The PDK used here is ASAP7 with modified .lib files: the timing, capacitance and power values were changed, while the .lef, .gds and wire RC files are unchanged. All results below are for the modified .lib, and differ from what the original PDK gives.

<file path="src/rtl/cpu_pkg.sv">
// rtl/cpu_pkg.sv - shared defaults and state/source enums for the program store
package cpu_pkg;

    localparam int PS_DATA_W = 4;
    localparam int PS_DEPTH  = 15;
    localparam int PS_ADDR_W = 4;

    typedef enum logic [1:0] {
        ST_CLEAR,
        ST_IDLE,
        ST_LOAD
    } ps_state_t;

    typedef enum logic [1:0] {
        SRC_CLEAR,
        SRC_DIRECT,
        SRC_LOAD
    } wr_src_t;

endpackage

</file>
<file path="src/rtl/prog_store_if.sv">
// rtl/prog_store_if.sv - host/core signal bundle for the program store
interface prog_store_if #(
    parameter int DATA_W = cpu_pkg::PS_DATA_W,
    parameter int ADDR_W = cpu_pkg::PS_ADDR_W
);
    logic [ADDR_W-1:0] rd_addr;
    logic [DATA_W-1:0] rd_data;
    logic              wr_en;
    logic [ADDR_W-1:0] wr_addr;
    logic [DATA_W-1:0] wr_data;
    logic              load_start;
    logic              load_valid;
    logic [DATA_W-1:0] load_data;
    logic              load_last;
    logic              load_ready;
    logic              load_done;
    logic              load_err;
    logic              busy;

    modport master (
        output rd_addr, wr_en, wr_addr, wr_data,
        output load_start, load_valid, load_data, load_last,
        input  rd_data, load_ready, load_done, load_err, busy
    );

    modport slave (
        input  rd_addr, wr_en, wr_addr, wr_data,
        input  load_start, load_valid, load_data, load_last,
        output rd_data, load_ready, load_done, load_err, busy
    );
endinterface

</file>
<file path="src/rtl/prog_store_array.sv">
// rtl/prog_store_array.sv - plain 1W1R synchronous RAM, read returns old data on collision
module prog_store_array #(
    parameter int DATA_W = 4,
    parameter int DEPTH  = 15,
    parameter int ADDR_W = 4
) (
    input  logic              clk,
    input  logic              we,
    input  logic [ADDR_W-1:0] waddr,
    input  logic [DATA_W-1:0] wdata,
    input  logic [ADDR_W-1:0] raddr,
    output logic [DATA_W-1:0] rdata
);
    logic [DATA_W-1:0] mem [DEPTH];

    always_ff @(posedge clk) begin
        if (we) begin
            mem[waddr] <= wdata;
        end
        rdata <= mem[raddr];
    end
endmodule

</file>
<file path="src/rtl/prog_store.sv">
// rtl/prog_store.sv - program memory with self-clear on reset, direct writes and burst loader
module prog_store
    import cpu_pkg::*;
#(
    parameter int DATA_W = PS_DATA_W,
    parameter int DEPTH  = PS_DEPTH,
    parameter int ADDR_W = PS_ADDR_W
) (
    input  logic        clk,
    input  logic        rst,
    prog_store_if.slave bus
);
    generate
        if (DEPTH < 1 || DEPTH > (1 << ADDR_W)) begin : g_bad_depth
            $error("prog_store: DEPTH must be 1..2**ADDR_W");
        end
    endgenerate

    localparam logic [ADDR_W-1:0] LAST    = ADDR_W'(DEPTH - 1);
    localparam logic [ADDR_W:0]   DEPTH_X = (ADDR_W + 1)'(DEPTH);

    ps_state_t         state_q, state_d;
    logic [ADDR_W-1:0] ptr_q, ptr_d;
    logic              done_q, done_d;
    logic              err_q, err_d;
    logic              rd_en_q;

    logic              mem_we;
    logic [ADDR_W-1:0] mem_waddr;
    logic [DATA_W-1:0] mem_wdata;
    logic [ADDR_W-1:0] mem_raddr;
    logic [DATA_W-1:0] mem_rdata;
    wr_src_t           src;

    logic rd_in_range;
    logic wr_in_range;

    assign rd_in_range = {1'b0, bus.rd_addr} < DEPTH_X;
    assign wr_in_range = {1'b0, bus.wr_addr} < DEPTH_X;
    // Out-of-range reads are zeroed at the output; steer the RAM to a legal row meanwhile.
    assign mem_raddr   = rd_in_range ? bus.rd_addr : '0;

    always_ff @(posedge clk) begin
        if (rst) begin
            state_q <= ST_CLEAR;
            ptr_q   <= '0;
            done_q  <= 1'b0;
            err_q   <= 1'b0;
            rd_en_q <= 1'b0;
        end else begin
            state_q <= state_d;
            ptr_q   <= ptr_d;
            done_q  <= done_d;
            err_q   <= err_d;
            rd_en_q <= (state_q != ST_CLEAR) && rd_in_range;
        end
    end

    always_comb begin
        state_d   = state_q;
        ptr_d     = ptr_q;
        done_d    = 1'b0;
        err_d     = err_q;
        mem_we    = 1'b0;
        mem_waddr = ptr_q;
        mem_wdata = '0;
        src       = SRC_CLEAR;
        case (state_q)
            ST_CLEAR: begin
                mem_we = 1'b1;
                if (ptr_q == LAST) begin
                    state_d = ST_IDLE;
                    ptr_d   = '0;
                end else begin
                    ptr_d = ptr_q + 1'b1;
                end
            end
            ST_IDLE: begin
                if (bus.load_start) begin
                    state_d = ST_LOAD;
                    ptr_d   = '0;
                    err_d   = 1'b0;
                end else if (bus.wr_en && wr_in_range) begin
                    mem_we    = 1'b1;
                    mem_waddr = bus.wr_addr;
                    mem_wdata = bus.wr_data;
                    src       = SRC_DIRECT;
                end
            end
            ST_LOAD: begin
                if (bus.load_valid) begin
                    mem_we    = 1'b1;
                    mem_wdata = bus.load_data;
                    src       = SRC_LOAD;
                    if (bus.load_last) begin
                        state_d = ST_IDLE;
                        done_d  = 1'b1;
                    end else if (ptr_q == LAST) begin
                        // Image longer than the store: keep what fit and flag it.
                        state_d = ST_IDLE;
                        done_d  = 1'b1;
                        err_d   = 1'b1;
                    end else begin
                        ptr_d = ptr_q + 1'b1;
                    end
                end
            end
            default: state_d = ST_CLEAR;
        endcase
    end

    prog_store_array #(
        .DATA_W(DATA_W),
        .DEPTH (DEPTH),
        .ADDR_W(ADDR_W)
    ) u_array (
        .clk  (clk),
        .we   (mem_we & ~rst),
        .waddr(mem_waddr),
        .wdata(mem_wdata),
        .raddr(mem_raddr),
        .rdata(mem_rdata)
    );

    assign bus.rd_data    = rd_en_q ? mem_rdata : '0;
    assign bus.load_ready = (state_q == ST_LOAD);
    assign bus.load_done  = done_q;
    assign bus.load_err   = err_q;
    assign bus.busy       = (state_q != ST_IDLE);

`ifndef SYNTHESIS
    always_ff @(posedge clk) begin
        if (!rst && mem_we && src != SRC_CLEAR) begin
            $display("prog_store write addr=%0d data=%0h src=%s", mem_waddr, mem_wdata,
                     (src == SRC_LOAD) ? "load" : "direct");
        end
    end
`endif
endmodule

</file>
<file path="src/flat_wrapper.sv">
// flat-port wrapper written by rule: the top's interface ports become plain ports
module prog_store_flat import cpu_pkg::*;
#(
    parameter int DATA_W = PS_DATA_W,
    parameter int DEPTH  = PS_DEPTH,
    parameter int ADDR_W = PS_ADDR_W
)
  (clk, rst, bus_rd_addr, bus_wr_en, bus_wr_addr, bus_wr_data, bus_load_start, bus_load_valid, bus_load_data, bus_load_last, bus_rd_data, bus_load_ready, bus_load_done, bus_load_err, bus_busy);
  prog_store_if #(.DATA_W(DATA_W), .ADDR_W(ADDR_W)) bus_i ();
  input  logic clk;
  input  logic rst;
  input wire logic [$bits(bus_i.rd_addr)-1:0] bus_rd_addr;
  input wire logic [$bits(bus_i.wr_en)-1:0] bus_wr_en;
  input wire logic [$bits(bus_i.wr_addr)-1:0] bus_wr_addr;
  input wire logic [$bits(bus_i.wr_data)-1:0] bus_wr_data;
  input wire logic [$bits(bus_i.load_start)-1:0] bus_load_start;
  input wire logic [$bits(bus_i.load_valid)-1:0] bus_load_valid;
  input wire logic [$bits(bus_i.load_data)-1:0] bus_load_data;
  input wire logic [$bits(bus_i.load_last)-1:0] bus_load_last;
  output wire logic [$bits(bus_i.rd_data)-1:0] bus_rd_data;
  output wire logic [$bits(bus_i.load_ready)-1:0] bus_load_ready;
  output wire logic [$bits(bus_i.load_done)-1:0] bus_load_done;
  output wire logic [$bits(bus_i.load_err)-1:0] bus_load_err;
  output wire logic [$bits(bus_i.busy)-1:0] bus_busy;
  assign bus_i.rd_addr = bus_rd_addr;
  assign bus_i.wr_en = bus_wr_en;
  assign bus_i.wr_addr = bus_wr_addr;
  assign bus_i.wr_data = bus_wr_data;
  assign bus_i.load_start = bus_load_start;
  assign bus_i.load_valid = bus_load_valid;
  assign bus_i.load_data = bus_load_data;
  assign bus_i.load_last = bus_load_last;
  assign bus_rd_data = bus_i.rd_data;
  assign bus_load_ready = bus_i.load_ready;
  assign bus_load_done = bus_i.load_done;
  assign bus_load_err = bus_i.load_err;
  assign bus_busy = bus_i.busy;
  prog_store #(.DATA_W(DATA_W), .DEPTH(DEPTH), .ADDR_W(ADDR_W)) u_core (.clk(clk), .rst(rst), .bus(bus_i));
endmodule
</file>
<file path="config.mk">
export PLATFORM = asap7
export DESIGN_NAME = prog_store_flat
export DESIGN_NICKNAME = d
export VERILOG_FILES = /design/src/rtl/cpu_pkg.sv /design/src/rtl/prog_store_if.sv /design/src/rtl/prog_store_array.sv /design/src/rtl/prog_store.sv /design/src/flat_wrapper.sv
export SDC_FILE = /design/constraint.sdc
export NUM_CORES = 1
export LEC_CHECK = 0
export BC_NLDM_LIB_FILES = /design/modified/asap7sc7p5t_AO_RVT_FF_nldm_211120.lib /design/modified/asap7sc7p5t_INVBUF_RVT_FF_nldm_220122.lib /design/modified/asap7sc7p5t_OA_RVT_FF_nldm_211120.lib /design/modified/asap7sc7p5t_SIMPLE_RVT_FF_nldm_211120.lib /design/modified/asap7sc7p5t_SEQ_RVT_FF_nldm_220123.lib
export BUFFER_PORTS_ARGS = -buffer_cell BUFx2_ASAP7_75t_R
export CAP_MARGIN = 20
export CORE_UTILIZATION = 55
export CORNER = BC
export DETAILED_ROUTE_END_ITERATION = 12
export GPL_TIMING_DRIVEN = 0
export PLACE_DENSITY = 0.85
export SLEW_MARGIN = 25
export SYNTH_ARGS = -nofsm -noshare
export SYNTH_HDL_FRONTEND = slang
export SYNTH_SLANG_ARGS = --single-unit
</file>
<file path="constraint.sdc">
# times in ps, capacitances in fF
create_clock -name clk -period 140 [get_ports clk]
set_input_delay 7 -clock clk [delete_from_list [all_inputs] [get_ports clk]]
set_output_delay 7 -clock clk [all_outputs]
set_load 2 [all_outputs]
</file>
<file path="asap7_excerpts/config.mk">
# From asap7/config.mk (excerpt)
# A value set with ?= is a default, which the design's own settings replace.
export DONT_USE_CELLS          = *x1p*_ASAP7* *xp*_ASAP7*
export DONT_USE_CELLS          += SDF* ICG*
export IO_PLACER_H             ?= M4
export IO_PLACER_V             ?= M5
export MIN_ROUTING_LAYER       ?= M2
export MIN_CLK_ROUTING_LAYER   ?= M4
export MAX_ROUTING_LAYER       ?= M7
</file>
<file path="asap7_excerpts/tech.lef">
# From asap7/lef/asap7_tech_1x_201209.lef (excerpt)
LAYER M2
  TYPE ROUTING ;
  DIRECTION HORIZONTAL ;
  WIDTH 0.018 ;
  PITCH 0.045 0.036 ;
END M2
LAYER M3
  TYPE ROUTING ;
  DIRECTION VERTICAL ;
  PITCH 0.036 ;
  WIDTH 0.018 ;
END M3
LAYER M4
  TYPE ROUTING ;
  DIRECTION HORIZONTAL ;
  PITCH 0.048 ;
  WIDTH 0.024 ;
END M4
LAYER M5
  TYPE ROUTING ;
  DIRECTION VERTICAL ;
  PITCH 0.048 ;
  WIDTH 0.024 ;
END M5
LAYER M6
  TYPE ROUTING ;
  DIRECTION HORIZONTAL ;
  PITCH 0.064 ;
  WIDTH 0.032 ;
END M6
LAYER M7
  TYPE ROUTING ;
  DIRECTION VERTICAL ;
  PITCH 0.064 ;
  WIDTH 0.032 ;
  TYPE ROUTING ;
  DIRECTION VERTICAL ;
END M7
# From asap7/lef/asap7sc7p5t_28_R_1x_220121a.lef (excerpt)
SITE asap7sc7p5t
  CLASS CORE ;
  SIZE 0.054 BY 0.270 ;
END asap7sc7p5t
</file>
<file path="asap7_excerpts/setRC.tcl">
# From asap7/setRC.tcl (excerpt)
# Resistance in kohm and capacitance in fF, per um of wire. Final timing uses extracted values instead.
set_layer_rc -layer M2 -resistance 4.62311E-02 -capacitance 1.84542E-01
set_layer_rc -layer M3 -resistance 3.63251E-02 -capacitance 1.53955E-01
set_layer_rc -layer M4 -resistance 2.03083E-02 -capacitance 1.89434E-01
set_layer_rc -layer M5 -resistance 1.93005E-02 -capacitance 1.71593E-01
set_layer_rc -layer M6 -resistance 1.18619E-02 -capacitance 1.76146E-01
set_layer_rc -layer M7 -resistance 1.25311E-02 -capacitance 1.47030E-01
set_wire_rc -signal -resistance 3.23151E-02 -capacitance 1.73323E-01
set_wire_rc -clock -resistance 5.13971E-02 -capacitance 1.44549E-01
</file>
<file path="asap7_excerpts/modified/cells.lib">
/* modified .lib (not the original values) */
/* An excerpt, not the whole library; the values are the modified ones that the flow read. Cells:
   for some kinds of gate, the type with the most instances after synthesis (run 1). Some cells of
   the worst setup path after layout (run 1) are included. Delay tables are given for some arcs of
   that path, cut to the rows and columns near its slews and loads. Of an arc's conditions, only
   those that set its delay on the path are kept. Further tables are examples, with their first few
   index points only. Units and nominal conditions, the same in each file, are given once.
   Everything else is left out. */
/* /design/modified/asap7sc7p5t_AO_RVT_FF_nldm_211120.lib (modified) */
library (asap7sc7p5t_AO_RVT_FF_nldm_211120) {
  delay_model : table_lookup;
  capacitive_load_unit (1,ff);
  leakage_power_unit : "1pW";
  time_unit : "1ps";
  voltage_unit : "1V";
  nom_voltage : 0.77;
  lu_table_template (delay_template_7x7_x1) {
    variable_1 : input_net_transition;
    variable_2 : total_output_net_capacitance;
  }
  power_lut_template (power_template_7x7_x1) {
    variable_1 : input_transition_time;
    variable_2 : total_output_net_capacitance;
  }
  cell (AO33x2_ASAP7_75t_R) {
    area : 0.1458;
    pin (Y) {
      direction : output;
      function : "(A1 * A2 * A3) + (B1 * B2 * B3)";
      timing () {
        related_pin : "B1";
        timing_sense : positive_unate;
        timing_type : combinational;
        when : "(A1 * A2 * !A3 * B2 * B3)";
        cell_fall (delay_template_7x7_x1) {
          index_1 ("5, 10");
          index_2 ("2.88, 5.76");
          values ( \
            "26.552, 30.7111", \
            "27.6559, 31.8335" \
          );
        }
      }
    }
    pin (A1) {
      direction : input;
      capacitance : 0.633188;
    }
    pin (A2) {
      direction : input;
      capacitance : 0.558505;
    }
    pin (A3) {
      direction : input;
      capacitance : 0.597269;
    }
    pin (B1) {
      direction : input;
      capacitance : 0.672059;
    }
    pin (B2) {
      direction : input;
      capacitance : 0.604467;
    }
    pin (B3) {
      direction : input;
      capacitance : 0.62927;
    }
  }
  cell (AOI21x1_ASAP7_75t_R) {
    area : 0.11664;
    leakage_power () {
      value : 64.6341;
    }
    pin (Y) {
      direction : output;
      function : "(!A1 * !B) + (!A2 * !B)";
      internal_power () {
        related_pin : "B";
        when : "(!A1 * !A2)";
        rise_power (power_template_7x7_x1) {
          index_1 ("5, 10, 20");
          index_2 ("0.36, 0.72");
          values ( \
            "0.318304, 0.32299", \
            "0.312947, 0.315547", \
            "0.317107, 0.318037" \
          );
        }
      }
    }
    pin (A1) {
      direction : input;
      capacitance : 1.43816;
    }
    pin (A2) {
      direction : input;
      capacitance : 1.26413;
    }
    pin (B) {
      direction : input;
      capacitance : 1.44028;
    }
  }
}
/* /design/modified/asap7sc7p5t_INVBUF_RVT_FF_nldm_220122.lib (modified) */
library (asap7sc7p5t_INVBUF_RVT_FF_nldm_211120) {
  lu_table_template (delay_template_7x7_x1) {
    variable_1 : input_net_transition;
    variable_2 : total_output_net_capacitance;
  }
  cell (BUFx2_ASAP7_75t_R) {
    area : 0.0729;
    leakage_power () {
      value : 51.3174;
    }
    pin (Y) {
      direction : output;
      function : "A";
    }
    pin (A) {
      direction : input;
      capacitance : 0.490486;
    }
  }
  cell (BUFx3_ASAP7_75t_R) {
    area : 0.08748;
    pin (Y) {
      direction : output;
      function : "A";
      timing () {
        related_pin : "A";
        timing_sense : positive_unate;
        timing_type : combinational;
        cell_fall (delay_template_7x7_x1) {
          index_1 ("10, 20, 40");
          index_2 ("1.44, 2.88, 5.76");
          values ( \
            "7.03249, 7.85441, 9.2363", \
            "8.60548, 9.42546, 10.81", \
            "10.943, 11.8287, 13.2746" \
          );
        }
      }
    }
    pin (A) {
      direction : input;
      capacitance : 0.589486;
    }
  }
  cell (INVx1_ASAP7_75t_R) {
    area : 0.04374;
    leakage_power () {
      value : 22.179;
    }
    pin (Y) {
      direction : output;
      function : "!A";
      timing () {
        related_pin : "A";
        timing_sense : negative_unate;
        timing_type : combinational;
        cell_rise (delay_template_7x7_x1) {
          index_1 ("5, 10");
          index_2 ("0.72, 1.44, 2.88");
          values ( \
            "4.16993, 5.75549, 8.86027", \
            "5.35659, 7.10565, 10.1964" \
          );
        }
      }
    }
    pin (A) {
      direction : input;
      capacitance : 0.69739;
    }
  }
}
/* /design/modified/asap7sc7p5t_OA_RVT_FF_nldm_211120.lib (modified) */
library (asap7sc7p5t_OA_RVT_FF_nldm_211120) {
  lu_table_template (delay_template_7x7_x1) {
    variable_1 : input_net_transition;
    variable_2 : total_output_net_capacitance;
  }
  cell (OA211x2_ASAP7_75t_R) {
    area : 0.11664;
    leakage_power () {
      value : 71.4155;
    }
    pin (Y) {
      direction : output;
      function : "(A1 * B * C) + (A2 * B * C)";
      timing () {
        related_pin : "A1";
        timing_sense : positive_unate;
        timing_type : combinational;
        cell_rise (delay_template_7x7_x1) {
          index_1 ("5, 10");
          index_2 ("1.44, 2.88");
          values ( \
            "16.8423, 19.3518", \
            "18.0775, 20.5037" \
          );
        }
      }
    }
    pin (A1) {
      direction : input;
      capacitance : 0.546578;
    }
    pin (A2) {
      direction : input;
      capacitance : 0.576123;
    }
    pin (B) {
      direction : input;
      capacitance : 0.441387;
    }
    pin (C) {
      direction : input;
      capacitance : 0.451734;
    }
  }
}
/* /design/modified/asap7sc7p5t_SIMPLE_RVT_FF_nldm_211120.lib (modified) */
library (asap7sc7p5t_SIMPLE_RVT_FF_nldm_250407) {
  lu_table_template (delay_template_7x7) {
    variable_1 : input_net_transition;
    variable_2 : total_output_net_capacitance;
  }
  power_lut_template (power_template_7x7) {
    variable_1 : input_transition_time;
    variable_2 : total_output_net_capacitance;
  }
  cell (AND3x1_ASAP7_75t_R) {
    area : 0.08748;
    cell_leakage_power : 39.979;
    leakage_power () {
      value : 39.979;
    }
    pin (Y) {
      direction : output;
      function : "(A * B * C)";
      internal_power () {
        related_pin : "C";
        rise_power (power_template_7x7) {
          index_1 ("5, 10, 20");
          index_2 ("0.72, 1.44, 2.88");
          values ( \
            "0.619234, 0.63605, 0.656342", \
            "0.600974, 0.617609, 0.637965", \
            "0.584033, 0.594916, 0.613049" \
          );
        }
      }
    }
    pin (A) {
      direction : input;
      capacitance : 0.705588;
    }
    pin (B) {
      direction : input;
      capacitance : 0.661443;
    }
    pin (C) {
      direction : input;
      capacitance : 0.69705;
    }
  }
  cell (AND3x4_ASAP7_75t_R) {
    area : 0.20412;
    pin (Y) {
      direction : output;
      function : "(A * B * C)";
      timing () {
        related_pin : "A";
        timing_sense : positive_unate;
        timing_type : combinational;
        cell_fall (delay_template_7x7) {
          index_1 ("5, 10");
          index_2 ("2.88, 5.76");
          values ( \
            "9.35501, 10.7144", \
            "10.2684, 11.6175" \
          );
        }
      }
    }
    pin (A) {
      direction : input;
      capacitance : 1.17208;
    }
    pin (B) {
      direction : input;
      capacitance : 1.12397;
    }
    pin (C) {
      direction : input;
      capacitance : 1.16229;
    }
  }
  cell (MAJx2_ASAP7_75t_R) {
    area : 0.13122;
    cell_leakage_power : 124.44;
    leakage_power () {
      value : 124.44;
    }
    pin (Y) {
      direction : output;
      function : "(A * B) + (A * C) + (B * C)";
      timing () {
        related_pin : "A";
        timing_sense : positive_unate;
        timing_type : combinational;
        cell_rise (delay_template_7x7) {
          index_1 ("5, 10, 20");
          index_2 ("1.44, 2.88, 5.76");
          values ( \
            "12.7268, 14.6958, 18.0642", \
            "13.8329, 15.7989, 19.1591", \
            "16.021, 17.9811, 21.3334" \
          );
        }
      }
    }
    pin (A) {
      direction : input;
      capacitance : 0.528071;
    }
    pin (B) {
      direction : input;
      capacitance : 1.00056;
    }
    pin (C) {
      direction : input;
      capacitance : 0.861648;
    }
  }
  cell (NAND2x1_ASAP7_75t_R) {
    area : 0.08748;
    cell_leakage_power : 56.9578;
    leakage_power () {
      value : 56.9578;
    }
    pin (Y) {
      direction : output;
      function : "(!A) + (!B)";
      timing () {
        related_pin : "A";
        timing_sense : negative_unate;
        timing_type : combinational;
        cell_rise (delay_template_7x7) {
          index_1 ("5, 10, 20");
          index_2 ("0.72, 1.44");
          values ( \
            "6.51415, 8.19605", \
            "7.89094, 9.58289", \
            "10.3272, 12.3404" \
          );
        }
      }
    }
    pin (A) {
      direction : input;
      capacitance : 1.15451;
    }
    pin (B) {
      direction : input;
      capacitance : 1.15619;
    }
  }
  cell (NOR2x1_ASAP7_75t_R) {
    area : 0.08748;
    cell_leakage_power : 41.2856;
    leakage_power () {
      value : 41.2856;
    }
    pin (Y) {
      direction : output;
      function : "(!A * !B)";
      timing () {
        related_pin : "A";
        timing_sense : negative_unate;
        timing_type : combinational;
        cell_rise (delay_template_7x7) {
          index_1 ("5, 10");
          index_2 ("0.72, 1.44");
          values ( \
            "5.56019, 7.10824", \
            "6.55892, 8.15638" \
          );
        }
      }
    }
    pin (A) {
      direction : input;
      capacitance : 0.91513;
    }
    pin (B) {
      direction : input;
      capacitance : 0.92752;
    }
  }
  cell (OR2x2_ASAP7_75t_R) {
    area : 0.08748;
    cell_leakage_power : 76.8953;
    leakage_power () {
      value : 76.8953;
    }
    pin (Y) {
      direction : output;
      function : "(A) + (B)";
    }
    pin (A) {
      direction : input;
      capacitance : 0.665978;
    }
    pin (B) {
      direction : input;
      capacitance : 0.663569;
    }
  }
  cell (OR5x1_ASAP7_75t_R) {
    area : 0.11664;
    pin (Y) {
      direction : output;
      function : "(A) + (B) + (C) + (D) + (E)";
      timing () {
        related_pin : "B";
        timing_sense : positive_unate;
        timing_type : combinational;
        cell_fall (delay_template_7x7) {
          index_1 ("5, 10");
          index_2 ("0.72, 1.44, 2.88, 5.76");
          values ( \
            "22.0952, 24.6386, 28.7542, 35.5492", \
            "22.8603, 25.3966, 29.5198, 36.3139" \
          );
        }
      }
    }
    pin (A) {
      direction : input;
      capacitance : 0.658114;
    }
    pin (B) {
      direction : input;
      capacitance : 0.606074;
    }
    pin (C) {
      direction : input;
      capacitance : 0.60375;
    }
    pin (D) {
      direction : input;
      capacitance : 0.604221;
    }
    pin (E) {
      direction : input;
      capacitance : 0.651513;
    }
  }
}
/* /design/modified/asap7sc7p5t_SEQ_RVT_FF_nldm_220123.lib (modified) */
library (asap7sc7p5t_SEQ_RVT_FF_nldm_220123) {
  lu_table_template (delay_template_7x7) {
    variable_1 : input_net_transition;
    variable_2 : total_output_net_capacitance;
  }
  power_lut_template (passive_power_template_7x1) {
    variable_1 : input_transition_time;
  }
  cell (DFFHQNx1_ASAP7_75t_R) {
    area : 0.2916;
    leakage_power () {
      value : 88.9118;
    }
    pin (QN) {
      direction : output;
      function : "IQN";
      timing () {
        related_pin : "CLK";
        timing_sense : non_unate;
        timing_type : rising_edge;
        cell_fall (delay_template_7x7) {
          index_1 ("5, 10, 20");
          index_2 ("0.72, 1.44");
          values ( \
            "28.3545, 31.4943", \
            "29.6965, 32.839", \
            "32.0857, 35.2291" \
          );
        }
      }
    }
    pin (CLK) {
      direction : input;
      capacitance : 0.563771;
      internal_power () {
        when : "(!D * !QN)";
        fall_power (passive_power_template_7x1) {
          index_1 ("5, 10");
          values ( \
            "0.905123, 0.897817" \
          );
        }
      }
    }
    pin (D) {
      direction : input;
      capacitance : 0.671058;
    }
    ff (IQN,IQNN) {
      clocked_on : "CLK";
      next_state : "!D";
    }
  }
}
</file>
(results with the modified .lib)
; ---- The excerpt's cells in the synthesized netlist (run 1)
[synth_cell_usage]
columns = cell, count, area_um2
row1 = DFFHQNx1, 73, 21.287
row2 = AOI21x1, 66, 7.698
row3 = INVx1, 46, 2.012
row4 = AND3x1, 36, 3.149
row5 = BUFx2, 32, 2.333
row6 = NAND2x1, 18, 1.575
row7 = OA211x2, 17, 1.983
row8 = NOR2x1, 14, 1.225
row9 = BUFx3, 5, 0.437
row10 = OR2x2, 5, 0.437
row11 = OR5x1, 4, 0.467
row12 = AO33x2, 3, 0.437
row13 = MAJx2, 1, 0.131
row14 = types not in the excerpt (19), 137, 15.178
row15 = all cells, 457, 58.349

; ---- Worst setup path after layout (run 1), arc by arc
; With extracted wires. A load is pins plus wire; the timer also models wire resistance, so a delay can differ from the table's value at that load.
[layout_launch]
path_kind = register -> register
launch_clk_at_ps = 23.7
[layout_path_arcs]
columns = cell, pins, edges, wire_delay_in_ps, input_slew_ps, fanout, load_cap_fF, cell_delay_ps, t_out_ps
row1 = DFFHQNx1, CLK -> QN, rise -> fall, 0.0, 16.3, 2, 1.27, 33.6, 57.3
row2 = BUFx3, A -> Y, fall -> fall, 0.1, 14.3, 4, 3.91, 8.8, 66.2
row3 = OR5x1, B -> Y, fall -> fall, 0.6, 5.8, 3, 2.51, 27.7, 94.5
row4 = BUFx3, A -> Y, fall -> fall, 0.1, 17.0, 2, 1.77, 8.3, 102.9
row5 = AO33x2, B1 -> Y, fall -> fall, 0.2, 3.5, 4, 5.48, 29.5, 132.6
row6 = BUFx6f, A -> Y, fall -> fall, 0.7, 19.6, 5, 6.51, 8.4, 141.7
row7 = AND3x4, A -> Y, fall -> fall, 2.6, 9.7, 1, 1.63, 9.6, 153.9
row8 = AOI21x1, B -> Y, fall -> rise, 0.1, 4.0, 1, 0.73, 6.4, 160.5
[layout_capture]
arrival_ps = 160.5
required_time_ps = 156.5
slack_ps = -4.1

(results with the modified .lib)
==> summary.txt, run 1 <==
Setup path
  • Worst-case reg-to-reg path depth: 7
  • WP depth: 7
  • Largest delay contributor family on the critical path: simple AND/OR/NAND/NOR gates
  • Buf/Inv on CP: 3
  • Crit path max-delay cell type: DFFHQNx1
  • Largest stage delay, worst path: 34 ps
  • Cell-by-cell trace of the critical path: BUFx3, OR5x1, BUFx3, AO33x2, BUFx6f, AND3x4, AOI21x1
  • Reg2reg setup slack: -4 ps
  • Startpoint types: flip-flop
  • Crit path arrival time: 161 ps
  • Crit end category: flip-flop
  • End of the critical path: u_core.u_array.mem[6][1]
  • Most used cell, CP: BUFx3
  • RR Endpoint: u_core.u_array.mem[6][1]
  • Setup crit start: u_core.state_q[0]
  • CP required: about 160 ps
  • Worst r2r src: u_core.state_q[0]
  • Critical path class: flip-flop to flip-flop
  • Crit-path max FO: 5

Layout
  • Layout Nets: roughly 570
  • Share of layout cells above drive strength 1: between 40% and 50%
  • Final Non-Filler Cells: about 620
  • Area delta synth->final: 24.2%
  • Filler Cells Inserted: about 440
  • Ant diodes: 0

Place
  • Final HPWL DP: around 940 um
  • Pre-CTS WS: -21.8 ps
  • PortBufs: 27
  • DP Cell Count: between 500 and 600
  • Gpl congestion: 0.604

STA
  • RSZ-0062 raised after global routing: yes
  • Setup Skew: between 2 and 2.5 ps
  • Worst Slack Setup Final: -4.07 ps
  • Final Hold Fails: 0
  • Sum Neg Setup Slack: -103 ps
  • WHS: between 2 and 2.5 ps
  • Fmax: roughly 6900 MHz
  • Period minus WS final: around 140 ps
  • Setup violations, final: 47
  • Least-Margin Pin Slew: approximately 47 ps
  • Fin. max-slew vios: 0
  • Fin crit share: 103%
  • Headroom to the max-slew limit: a little under nine tenths

Global routing
  • First-pass GRT wire length: approximately 2100 um
  • Pin count of the biggest net entering global routing: 14
  • Number of global-route vias before repair: approximately 4400
  • Grt total ovfl: 0
  • GRT Util Overall: roughly 11%

Routing
  • Initial DRT Pass Iterations: 4
  • Routed wire length: 1410 um
  • Routed Antenna Nets: 0
  • 1st-iter DRT viols: 158
  • Routed WL per cell: 2.26 um
  • Vias/cell: 7.56
  • DRC: 0
  • Total number of vias: roughly 4700

Run
  • Max Cap Viol: 0

Clock network
  • CTS tree: done
  • Clock H-tree levels: 3
  • Num CTS Buffers: 9
  • Clk pin slew, worst setup/hold paths: 16 ps
  • Clock Root Buffer: BUFx2
  • Clock latency on the worst-skew pair: roughly 24 ps
  • CTS Buffer Depth: 2
  • Clk sinks: 73

Yosys
  • FFs w/ async S/R, synth: 0%
  • Synth top area share: between 30% and 40%
  • Synth area leader: DFFHQNx1
  • Predominant post-synthesis flop cell: DFFHQNx1
  • Yosys warns: 1
  • Yosys reg bits: 73
  • Synthesized area: just under 60 um^2
  • Most common cell in the netlist: DFFHQNx1
  • Sequential share of the synthesized area: 36.5%
  • Synth unique cells: 32
  • Synth top cells by count: DFFHQNx1, AOI21x1, INVx1, AND3x1, BUFx2
  • Largest cells by area after synthesis: DFFHQNx1, AOI21x1, AND4x1
  • Avg Inst Size Synth: 0.128 um^2
  • Syn_nets: ~480
  • Post-Syn Instances: ~460

Floorplan
  • Die width: between 10 and 15 um
  • DIE AREA: roughly 150 um^2
  • IO Pins: 30
  • Row Count: 37
  • Initial Util: between 50% and 60%
  • Core Footprint: between 100 and 150 um^2
  • Die Ht: 12.3 um

Run status
  • Status: finished with violations
  • Failing checks: setup timing

Hold path
  • Hold Crit Class: input pin to flip-flop

Power and ir drop
  • Power Total: ~0.0026 W
  • Pwr Density: 35900 nW/um^2
  • Worst vdd ir: between 15 and 20 mV
  • Pleak: between 30 and 40 nW
[cell families after synthesis]
logic type,share of synthesized area (%)
compound gates,30.2
fa+ha+maj,0.225
buf+inv,8.47
flops,36.5
simple gates,24.6
[worst min-delay path: cells and delay by family]
family                 cells  cell delay [ps]
AO/OA/AOI/OAI              1               12
buffers and inverters      2               13
AND/OR/NAND/NOR            1                5
[final cells by class]
class                   count  area, um^2  share of cell area [%]
well taps                  74        2.16                    2.98
inverters                  47        2.13                    2.94
clock inverters             5       0.452                   0.624
plain buffers              38        4.08                    5.63
clock buffers              11        1.18                    1.63
flip-flops and latches     73        21.3                    29.4
multi-input cells         299        33.9                    46.8
repair buffers             76        7.28                    10.0
[what timing repair did]
item / CTS / global route
setup buffers: 25 / 12
hold buffers: 5 / 1
setup endpoints to repair: 60 / 60
endpoints found under the hold margin: 3 / 1
pin swaps: 21 / 24
gates resized for setup: 57 / 11
gates cloned: 6 / 0
[worst min path at each step]
| stage | from | endpoint | slack, ps | depth (start not counted) |
|---|---|---|---|---|
| final | rst | u_core.ptr_q[3] | 2 | 4 |
| after global routing | rst | u_core.ptr_q[3] | 0.8 | 4 |
| after CTS | bus_load_valid | u_core.state_q[0] | 0.01 | 3 |
| after detailed placement | rst | u_core.state_q[1] | 13 | 2 |
| after global placement | rst | u_core.state_q[1] | 13 | 2 |
| after floorplan | rst | u_core.state_q[1] | 11 | 2 |
[cells in the final DEF (no fill, tap or decap), types with 5 or more instances in the layout]
cell type and n:
AO32x1 6, NAND2x1 11, OR2x2 5, AND4x1 31, OR3x1 5, OA21x2 13, BUFx3 30, NAND2x2 7
AO21x1 20, BUFx6f 28, NOR2x1 13, DFFHQNx1 73, OA22x2 5, NAND3x2 7, AND2x2 26, AND3x1 33
AOI21x1 66, INVx1 45, OA211x2 17, BUFx2 59
[stage by stage]
step	utilization (%)	area, um^2
2_1_floorplan	-	59.3
3_3_place_gp	61.9	63.4
3_5_place_dp	61.9	63.4
4_1_cts	69.1	70.8
5_1_grt	70.7	72.4
6_report	70.7	72.4
[where the power goes]
part           leakage (nW)  internal [W]  switching [W]
clock network         0.772      0.000398       0.000325
registers              6.11       0.00125       0.000113
logic                  27.5      0.000295       0.000217
total                  34.4       0.00195       0.000655
[flip-flops by register name, indices dropped and copies added (netlist names)]
register,count
u_core.u_array.mem,60
u_core.rd_en_q,1
u_core.u_array.rdata,4
u_core.bus.load_done,1
u_core.state_q,2
u_core.ptr_q,4
u_core.bus.load_err,1
[layer usage]
| layer | up-vias | share of wire [%] | wire length [um] | global-route usage, % |
|---|---|---|---|---|
| M3 | 361 | 52 | 738 | 23.7 |
| M7 | - | 0 | 0 | 0 |
| M1 | 1801 | - | - | - |
| M6 | 0 | 0 | 0 | 0 |
| M5 | 0 | 4.2 | 59 | 3.96 |
| M2 | 2488 | 32 | 445 | 23.9 |
| M4 | 57 | 12 | 162 | 2.74 |
No activity file was read; power rests on OpenSTA's default activity.
==> run 2, diff against run 1 <==
--- a/config.mk
+++ b/config.mk
@@ -6,14 +6,17 @@
 export NUM_CORES = 1
 export LEC_CHECK = 0
 export BC_NLDM_LIB_FILES = /design/modified/asap7sc7p5t_AO_RVT_FF_nldm_211120.lib /design/modified/asap7sc7p5t_INVBUF_RVT_FF_nldm_220122.lib /design/modified/asap7sc7p5t_OA_RVT_FF_nldm_211120.lib /design/modified/asap7sc7p5t_SIMPLE_RVT_FF_nldm_211120.lib /design/modified/asap7sc7p5t_SEQ_RVT_FF_nldm_220123.lib
-export BUFFER_PORTS_ARGS = -buffer_cell BUFx2_ASAP7_75t_R
 export CAP_MARGIN = 20
-export CORE_UTILIZATION = 55
+export CORE_UTILIZATION = 57
 export CORNER = BC
 export DETAILED_ROUTE_END_ITERATION = 12
+export DONT_BUFFER_PORTS = 1
 export GPL_TIMING_DRIVEN = 0
 export PLACE_DENSITY = 0.85
+export SKIP_LAST_GASP = 1
 export SLEW_MARGIN = 25
 export SYNTH_ARGS = -nofsm -noshare
 export SYNTH_HDL_FRONTEND = slang
+export SYNTH_HIERARCHICAL = 1
+export SYNTH_MINIMUM_KEEP_SIZE = 0
 export SYNTH_SLANG_ARGS = --single-unit
(results with the modified .lib)
==> summary.txt, run 2 <==
Run status
  • Status: finished with violations (unchanged)
  • Failing checks: setup timing (unchanged)

Yosys
  • Avg Inst Size Synth: 0.121 um^2 (was 0.128 um^2)
  • Most common cell in the netlist: DFFHQNx1 (unchanged)
  • Yosys reg bits: 73 (unchanged)
  • Yosys warns: 34 (was 1)
  • Predominant post-synthesis flop cell: DFFHQNx1 (unchanged)
  • Synth unique cells: 34 (was 32)
  • Synth area leader: DFFHQNx1 (unchanged)
  • Largest cells by area after synthesis: DFFHQNx1, NAND2x1, OA21x2 (was DFFHQNx1, AOI21x1, AND4x1)
  • Synthesized area: 55.7 um^2 (was 58.3 um^2)
  • Synth top area share: 38.2% (was 36.5%)
  • FFs w/ async S/R, synth: 0% (unchanged)
  • Sequential share of the synthesized area: 38.2% (was 36.5%)
  • Synth top cells by count: DFFHQNx1, NAND2x1, INVx1, AO21x1, OA21x2 (was DFFHQNx1, AOI21x1, INVx1, AND3x1, BUFx2)
  • Syn_nets: 483 (was 479)
  • Post-Syn Instances: 461 (was 457)

Floorplan
  • Die Ht: 11.9 um (was 12.3 um)
  • Die width: 11.9 um (was 12.3 um)
  • Core Footprint: 95.5 um^2 (was 102 um^2)
  • DIE AREA: 141 um^2 (was 151 um^2)
  • IO Pins: 30 (unchanged)
  • Row Count: 36 (was 37)
  • Initial Util: 58.3% (was 56.9%)

STA
  • Setup Skew: 2.18 ps (was 2.45 ps)
  • Fmax: 5490 MHz (was 6940 MHz)
  • Fin. max-slew vios: 0 (unchanged)
  • Fin crit share: 130% (was 103%)
  • Least-Margin Pin Slew: 32.9 ps (was 46.6 ps)
  • RSZ-0062 raised after global routing: yes (unchanged)
  • Headroom to the max-slew limit: 89.7% (was 85.4%)
  • WHS: 2.10 ps (was 2.39 ps)
  • Setup violations, final: 60 (was 47)
  • Final Hold Fails: 0 (unchanged)
  • Period minus WS final: 182 ps (was 144 ps)
  • Worst Slack Setup Final: -42.3 ps (was -4.07 ps)

Clock network
  • Clk sinks: 73 (unchanged)
  • Clock Root Buffer: BUFx2 (unchanged)
  • CTS Buffer Depth: 2 (unchanged)
  • CTS tree: done (unchanged)
  • Clock H-tree levels: 3 (unchanged)
  • Clock latency on the worst-skew pair: 23 ps (was 24 ps)
  • Num CTS Buffers: 9 (unchanged)
  • Clk pin slew, worst setup/hold paths: 15 ps (was 16 ps)

Place
  • Pre-CTS WS: -65.8 ps (was -21.8 ps)
  • PortBufs: 0 (was 27)
  • DP Area: 59.3 um^2 (was 63.4 um^2)
  • Gpl congestion: 0.575 (was 0.604)
  • Final HPWL DP: 765 um (was 942 um)

Global routing
  • First-pass GRT wire length: 1780 um (was 2140 um)
  • GRT Util Overall: 9.98% (was 11.2%)
  • Pin count of the biggest net entering global routing: 13 (was 14)
  • Grt total ovfl: 0 (unchanged)
  • Number of global-route vias before repair: 3802 (was 4369)

Run
  • Max Cap Viol: 0 (unchanged)

Layout
  • Share of layout cells above drive strength 1: 48.1% (was 41.2%)
  • Biggest register: u_core/u_array/mem (was u_core.u_array.mem)
  • Area delta synth->final: 23.5% (was 24.2%)
  • Ant diodes: 0 (unchanged)
  • Post-route cell area: 68.8 um^2 (was 72.4 um^2)
  • Most frequent cells in the layout: DFFHQNx1, NAND2x1, INVx1 (was DFFHQNx1, AOI21x1, BUFx2)
  • Largest regs: u_core/u_array/mem: 60 flops, u_core/ptr_q: 4 flops, u_core/u_array/rdata: 4 flops (was u_core.u_array.mem: 60 flops, u_core.ptr_q: 4 flops, u_core.u_array.rdata: 4 flops)
  • Max reg flops: 60 (unchanged)
  • Layout Nets: 560 (was 566)
  • Most common cell after layout, fill and taps aside: DFFHQNx1 (unchanged)
  • Filler Cells Inserted: 390 (was 442)

Power and ir drop
  • Worst vdd ir: 14.8 mV (was 17.9 mV)
  • Power Total: 0.00249 W (was 0.00260 W)
  • Pwr Density: 36200 nW/um^2 (was 35900 nW/um^2)
  • Pleak: 35.0 nW (was 34.4 nW)

Setup path
  • Crit end category: flip-flop (unchanged)
  • Critical path class: flip-flop to flip-flop (unchanged)
  • Reg2reg setup slack: -42 ps (was -4 ps)
  • CP required: 157 ps (was 156 ps)
  • Startpoint types: flip-flop (unchanged)
  • Crit path arrival time: 199 ps (was 161 ps)
  • Crit-path max FO: 8 (was 5)

Routing
  • Routed wire length: 1170 um (was 1410 um)
  • DRC: 0 (unchanged)
  • Routed Antenna Nets: 0 (unchanged)
  • Vias/cell: 6.93 (was 7.56)
  • 1st-iter DRT viols: 131 (was 158)
  • Initial DRT Pass Iterations: 4 (unchanged)
  • Total number of vias: 4265 (was 4707)
  • Routed WL per cell: 1.91 um (was 2.26 um)

Hold path
  • Hold Crit Class: input pin to flip-flop (unchanged)
run 2: metal layers:
metal	global-route usage [%]	wire [um]	vias up
M7	0	0	-
M6	0	0	0
M5	2.70	15	0
M4	3.09	123	12
M3	20.9	601	269
M2	21.9	432	2287
M1	-	-	1697
run 2: worst paths after layout:
check | startpoint | endpoint | cells past startpoint
setup / recovery | u_core/state_q[1] | u_core/u_array/mem[8][1] | 11
hold / removal | rst | u_core/state_q[1] | 5
setup reg to reg | u_core/state_q[1] | u_core/u_array/mem[8][1] | 11
hold reg to reg | u_core/u_array/mem[6][0] | u_core/u_array/mem[6][0] | 2
run 2: layout make-up:
cell class	count	area (um^2)	share of cell area, %
clock inverter	2	0.146	0.212
tap	72	2.10	3.05
multi-input combinational	298	30.9	44.9
inverter	56	2.67	3.88
clock buffer	14	1.55	2.25
sequential	73	21.3	31.0
timing repair buffer	67	6.75	9.81
buffer	33	3.43	4.98
run 2: timing repair:
| action | CTS | global route |
|---|---|---|
| hold buffers | 11 | 4 |
| pin swaps | 32 | 28 |
| endpoints found under the setup margin | 60 | 60 |
| setup buffers | 25 | 26 |
| cloned | 1 | 0 |
| resized for setup | 23 | 18 |
| endpoints found under the hold margin | 5 | 3 |
run 2: kinds of logic (layout without fill, tap and decap cells):
family / after synthesis / after routing / synth area share [%]
buffers and inverters: 90 / 172 / 10.1
AND/OR/NAND/NOR: 165 / 165 / 26.9
AO/OA/AOI/OAI: 133 / 133 / 24.8
flip-flops: 73 / 73 / 38.2
run 2: power breakdown:
| part | internal [W] | switching, W |
|---|---|---|
| combinational | 0.000322 | 0.000164 |
| sequential | 0.00115 | 0.0000711 |
| clock | 0.000485 | 0.000301 |
| total | 0.00196 | 0.000536 |
run 2: worst max-delay path: stages (launching register included):
cell and delay, ps:
DFFHQNx2 41, INVx3 8, OR4x1 13, NOR2x2 8, BUFx3 7, BUFx6f 5
OA22x2 17, OR3x2 23, OR3x1 19, BUFx3 10, NAND2x1 7, OA21x2 14
run 2: stage by stage:
step	cells	setup TNS, ps	utilization (%)
final	615	-2016	72.0
after global routing	615	-2198	72.0
after CTS	585	-1819	68.0
after detailed placement	533	-2972	62.1
after global placement	533	-2837	62.1
after floorplan	461	-2316	-
==> run 3, diff against run 2 <==
--- a/config.mk
+++ b/config.mk
@@ -12,6 +12,7 @@
 export DETAILED_ROUTE_END_ITERATION = 12
 export DONT_BUFFER_PORTS = 1
 export GPL_TIMING_DRIVEN = 0
+export MAX_ROUTING_LAYER = M5
 export PLACE_DENSITY = 0.85
 export SKIP_LAST_GASP = 1
 export SLEW_MARGIN = 25
(results with the modified .lib)
==> summary.txt, run 3 (synthesized netlist as in run 2, its figures left out) <==
Floorplan
  • IO Pins: 30 (unchanged)
  • Die width: 11.9 um (unchanged)
  • Die Ht: 11.9 um (unchanged)
  • DIE AREA: 141 um^2 (unchanged)
  • Initial Util: 58.3% (unchanged)
  • Row Count: 36 (unchanged)
  • Core Footprint: 95.5 um^2 (unchanged)

Layout
  • Fin util: 72.1% (was 72.0%)
  • Ant diodes: 0 (unchanged)
  • Max reg flops: 60 (unchanged)
  • Biggest register: u_core/u_array/mem (unchanged)
  • Largest regs: u_core/u_array/mem: 60 flops, u_core/ptr_q: 4 flops, u_core/u_array/rdata: 4 flops (unchanged)
  • Most frequent cells in the layout: DFFHQNx1, NAND2x1, INVx1 (unchanged)
  • Layout Nets: 560 (unchanged)
  • Post-route cell area: 68.9 um^2 (was 68.8 um^2)
  • Most common cell after layout, fill and taps aside: DFFHQNx1 (unchanged)
  • Share of layout cells above drive strength 1: 48.1% (unchanged)
  • Area delta synth->final: 23.6% (was 23.5%)

Place
  • DP Area: 59.3 um^2 (unchanged)
  • Final HPWL DP: 765 um (unchanged)
  • PortBufs: 0 (unchanged)
  • Gpl congestion: 0.592 (was 0.575)

Run status
  • Status: finished with violations (unchanged)
  • Failing checks: setup timing (unchanged)

STA
  • Worst Slack Setup Final: -41.8 ps (was -42.3 ps)
  • Fin crit share: 130% (about the same)
  • RSZ-0062 raised after global routing: yes (unchanged)
  • Final Hold Fails: 0 (unchanged)
  • Setup Skew: 2.27 ps (was 2.18 ps)
  • Setup violations, final: 60 (unchanged)
  • Fmax: 5500 MHz (was 5490 MHz)
  • Headroom to the max-slew limit: 89.9% (was 89.7%)
  • Period minus WS final: 182 ps (about the same)
  • Fin. max-slew vios: 0 (unchanged)
  • Least-Margin Pin Slew: 32.4 ps (was 32.9 ps)

Routing
  • Routed Antenna Nets: 0 (unchanged)
  • M3 Wirelength: 601 um (unchanged)
  • Routed wire length: 1180 um (was 1170 um)
  • 1st-iter DRT viols: 111 (was 131)
  • Initial DRT Pass Iterations: 4 (unchanged)
  • Routed M2 length: 438 um (was 432 um)
  • M4 Routed Length: 117 um (was 123 um)
  • Total number of vias: 4256 (was 4265)
  • Routed WL per cell: 1.91 um (about the same)
  • Vias/cell: 6.92 (was 6.93)
  • DRC: 0 (unchanged)

Clock network
  • Clk pin slew, worst setup/hold paths: 15 ps (about the same)
  • Clock Root Buffer: BUFx2 (unchanged)
  • CTS tree: done (unchanged)
  • Clk sinks: 73 (unchanged)
  • Num CTS Buffers: 9 (unchanged)
  • Clock H-tree levels: 3 (unchanged)
  • Clock latency on the worst-skew pair: 23 ps (about the same)
  • CTS Buffer Depth: 2 (unchanged)

Power and ir drop
  • Power Total: 0.00249 W (about the same)
  • Comb power frac: 19.7% (was 19.5%)
  • Seq pwr share: 48.9% (about the same)
  • Power Internal: 0.00196 W (about the same)
  • Pleak: 35.0 nW (about the same)
  • Power share of the clock group: 31.4% (was 31.5%)
  • Switching Share: 21.4% (was 21.5%)
  • Psw: 0.000534 W (was 0.000536 W)
  • Worst vdd ir: 14.4 mV (was 14.8 mV)
  • Pwr Density: 36200 nW/um^2 (about the same)

Setup path
  • Crit-path max FO: 10 (was 8)
  • Crit end category: flip-flop (unchanged)
  • Crit path arrival time: 198 ps (was 199 ps)
  • Startpoint types: flip-flop (unchanged)
  • Critical path class: flip-flop to flip-flop (unchanged)
  • CP required: 156 ps (was 157 ps)

Global routing
  • First-pass GRT wire length: 1770 um (was 1780 um)
  • Grt total ovfl: 0 (unchanged)
  • GRT Util Overall: 13.0% (was 9.98%)
  • Pin count of the biggest net entering global routing: 13 (unchanged)
  • Number of global-route vias before repair: 3808 (was 3802)

Hold path
  • Hold Crit Class: input pin to flip-flop (unchanged)

Run
  • Max Cap Viol: 0 (unchanged)
run 3: changes by cell type in the layout (fill, tap and decap cells not counted):
cell | before | now
BUFx3 | 45 | 44
BUFx6f | 29 | 30
run 3: worst paths after layout:
kind / start / cells past startpoint / slack (ps) / to
worst min register to register: u_core/u_array/mem[6][0] / 2 / 38 / u_core/u_array/mem[6][0]
worst min-delay path: rst / 5 / 3 / u_core/state_q[1]
worst max-delay path: u_core/state_q[0] / 11 / -42 / u_core/u_array/mem[4][2]
worst max register to register: u_core/state_q[0] / 11 / -42 / u_core/u_array/mem[4][2]
run 3: worst max-delay path, stage by stage, from the launching register on:
cell,delay [ps]
DFFHQNx1,34
BUFx2,13
OR4x1,14
NOR2x2,8
BUFx3,7
BUFx6f,5
OA22x2,17
OR3x2,24
OR3x1,16
BUFx3,8
NAND2x1,8
OA21x2,14
run 3: metrics by stage:
stage / setup TNS [ps] / hold slack [ps] / setup WS (ps) / cells
2_1_floorplan: -2316 / 2.39 / -53.7 / 461
3_3_place_gp: -2842 / 2.84 / -63.7 / 533
3_5_place_dp: -2977 / 2.91 / -65.9 / 533
4_1_cts: -1824 / 0.440 / -39.5 / 585
5_1_grt: -2202 / 0.919 / -44.4 / 615
6_report: -2039 / 2.53 / -41.8 / 615
run 3: repair_timing:
item / CTS / global route
gates resized for setup: 23 / 19
pin swaps: 32 / 28
setup buffers: 25 / 26
endpoints found under the hold margin: 5 / 3
gates cloned: 1 / 0
hold buffers: 11 / 4
endpoints found under the setup margin: 60 / 60
run 3: final cells by class:
type                            instances  area [um^2]
Sequential cell                        73         21.3
Fill cell                             385         26.7
Tap cell                               72         2.10
Buffer                                 33         3.43
Multi-Input combinational cell        298         30.9
Clock buffer                           14         1.55
Timing Repair Buffer                   67         6.81
Inverter                               56         2.67
Clock inverter                          2        0.146
run 3: routing by layer:
| layer | GRT usage, % | vias up | part of all wire [%] |
|---|---|---|---|
| M7 | - | - | 0 |
| M6 | - | 0 | 0 |
| M5 | 2.61 | 0 | 1.5 |
| M4 | 2.63 | 14 | 10 |
| M3 | 20.8 | 263 | 51 |
| M2 | 22.5 | 2282 | 37 |
| M1 | - | 1697 | - |
run 3: power groups by stage:
stage	logic (W)	clock network (W)	registers, W
finish	0.000490	0.000783	0.00122
global route	0.000505	0.000809	0.00122
CTS	0.000449	0.000779	0.00122
detailed placement	0.000410	0	0.00125
global placement	0.000405	0	0.00125
floorplan	0.000387	0	0.00124
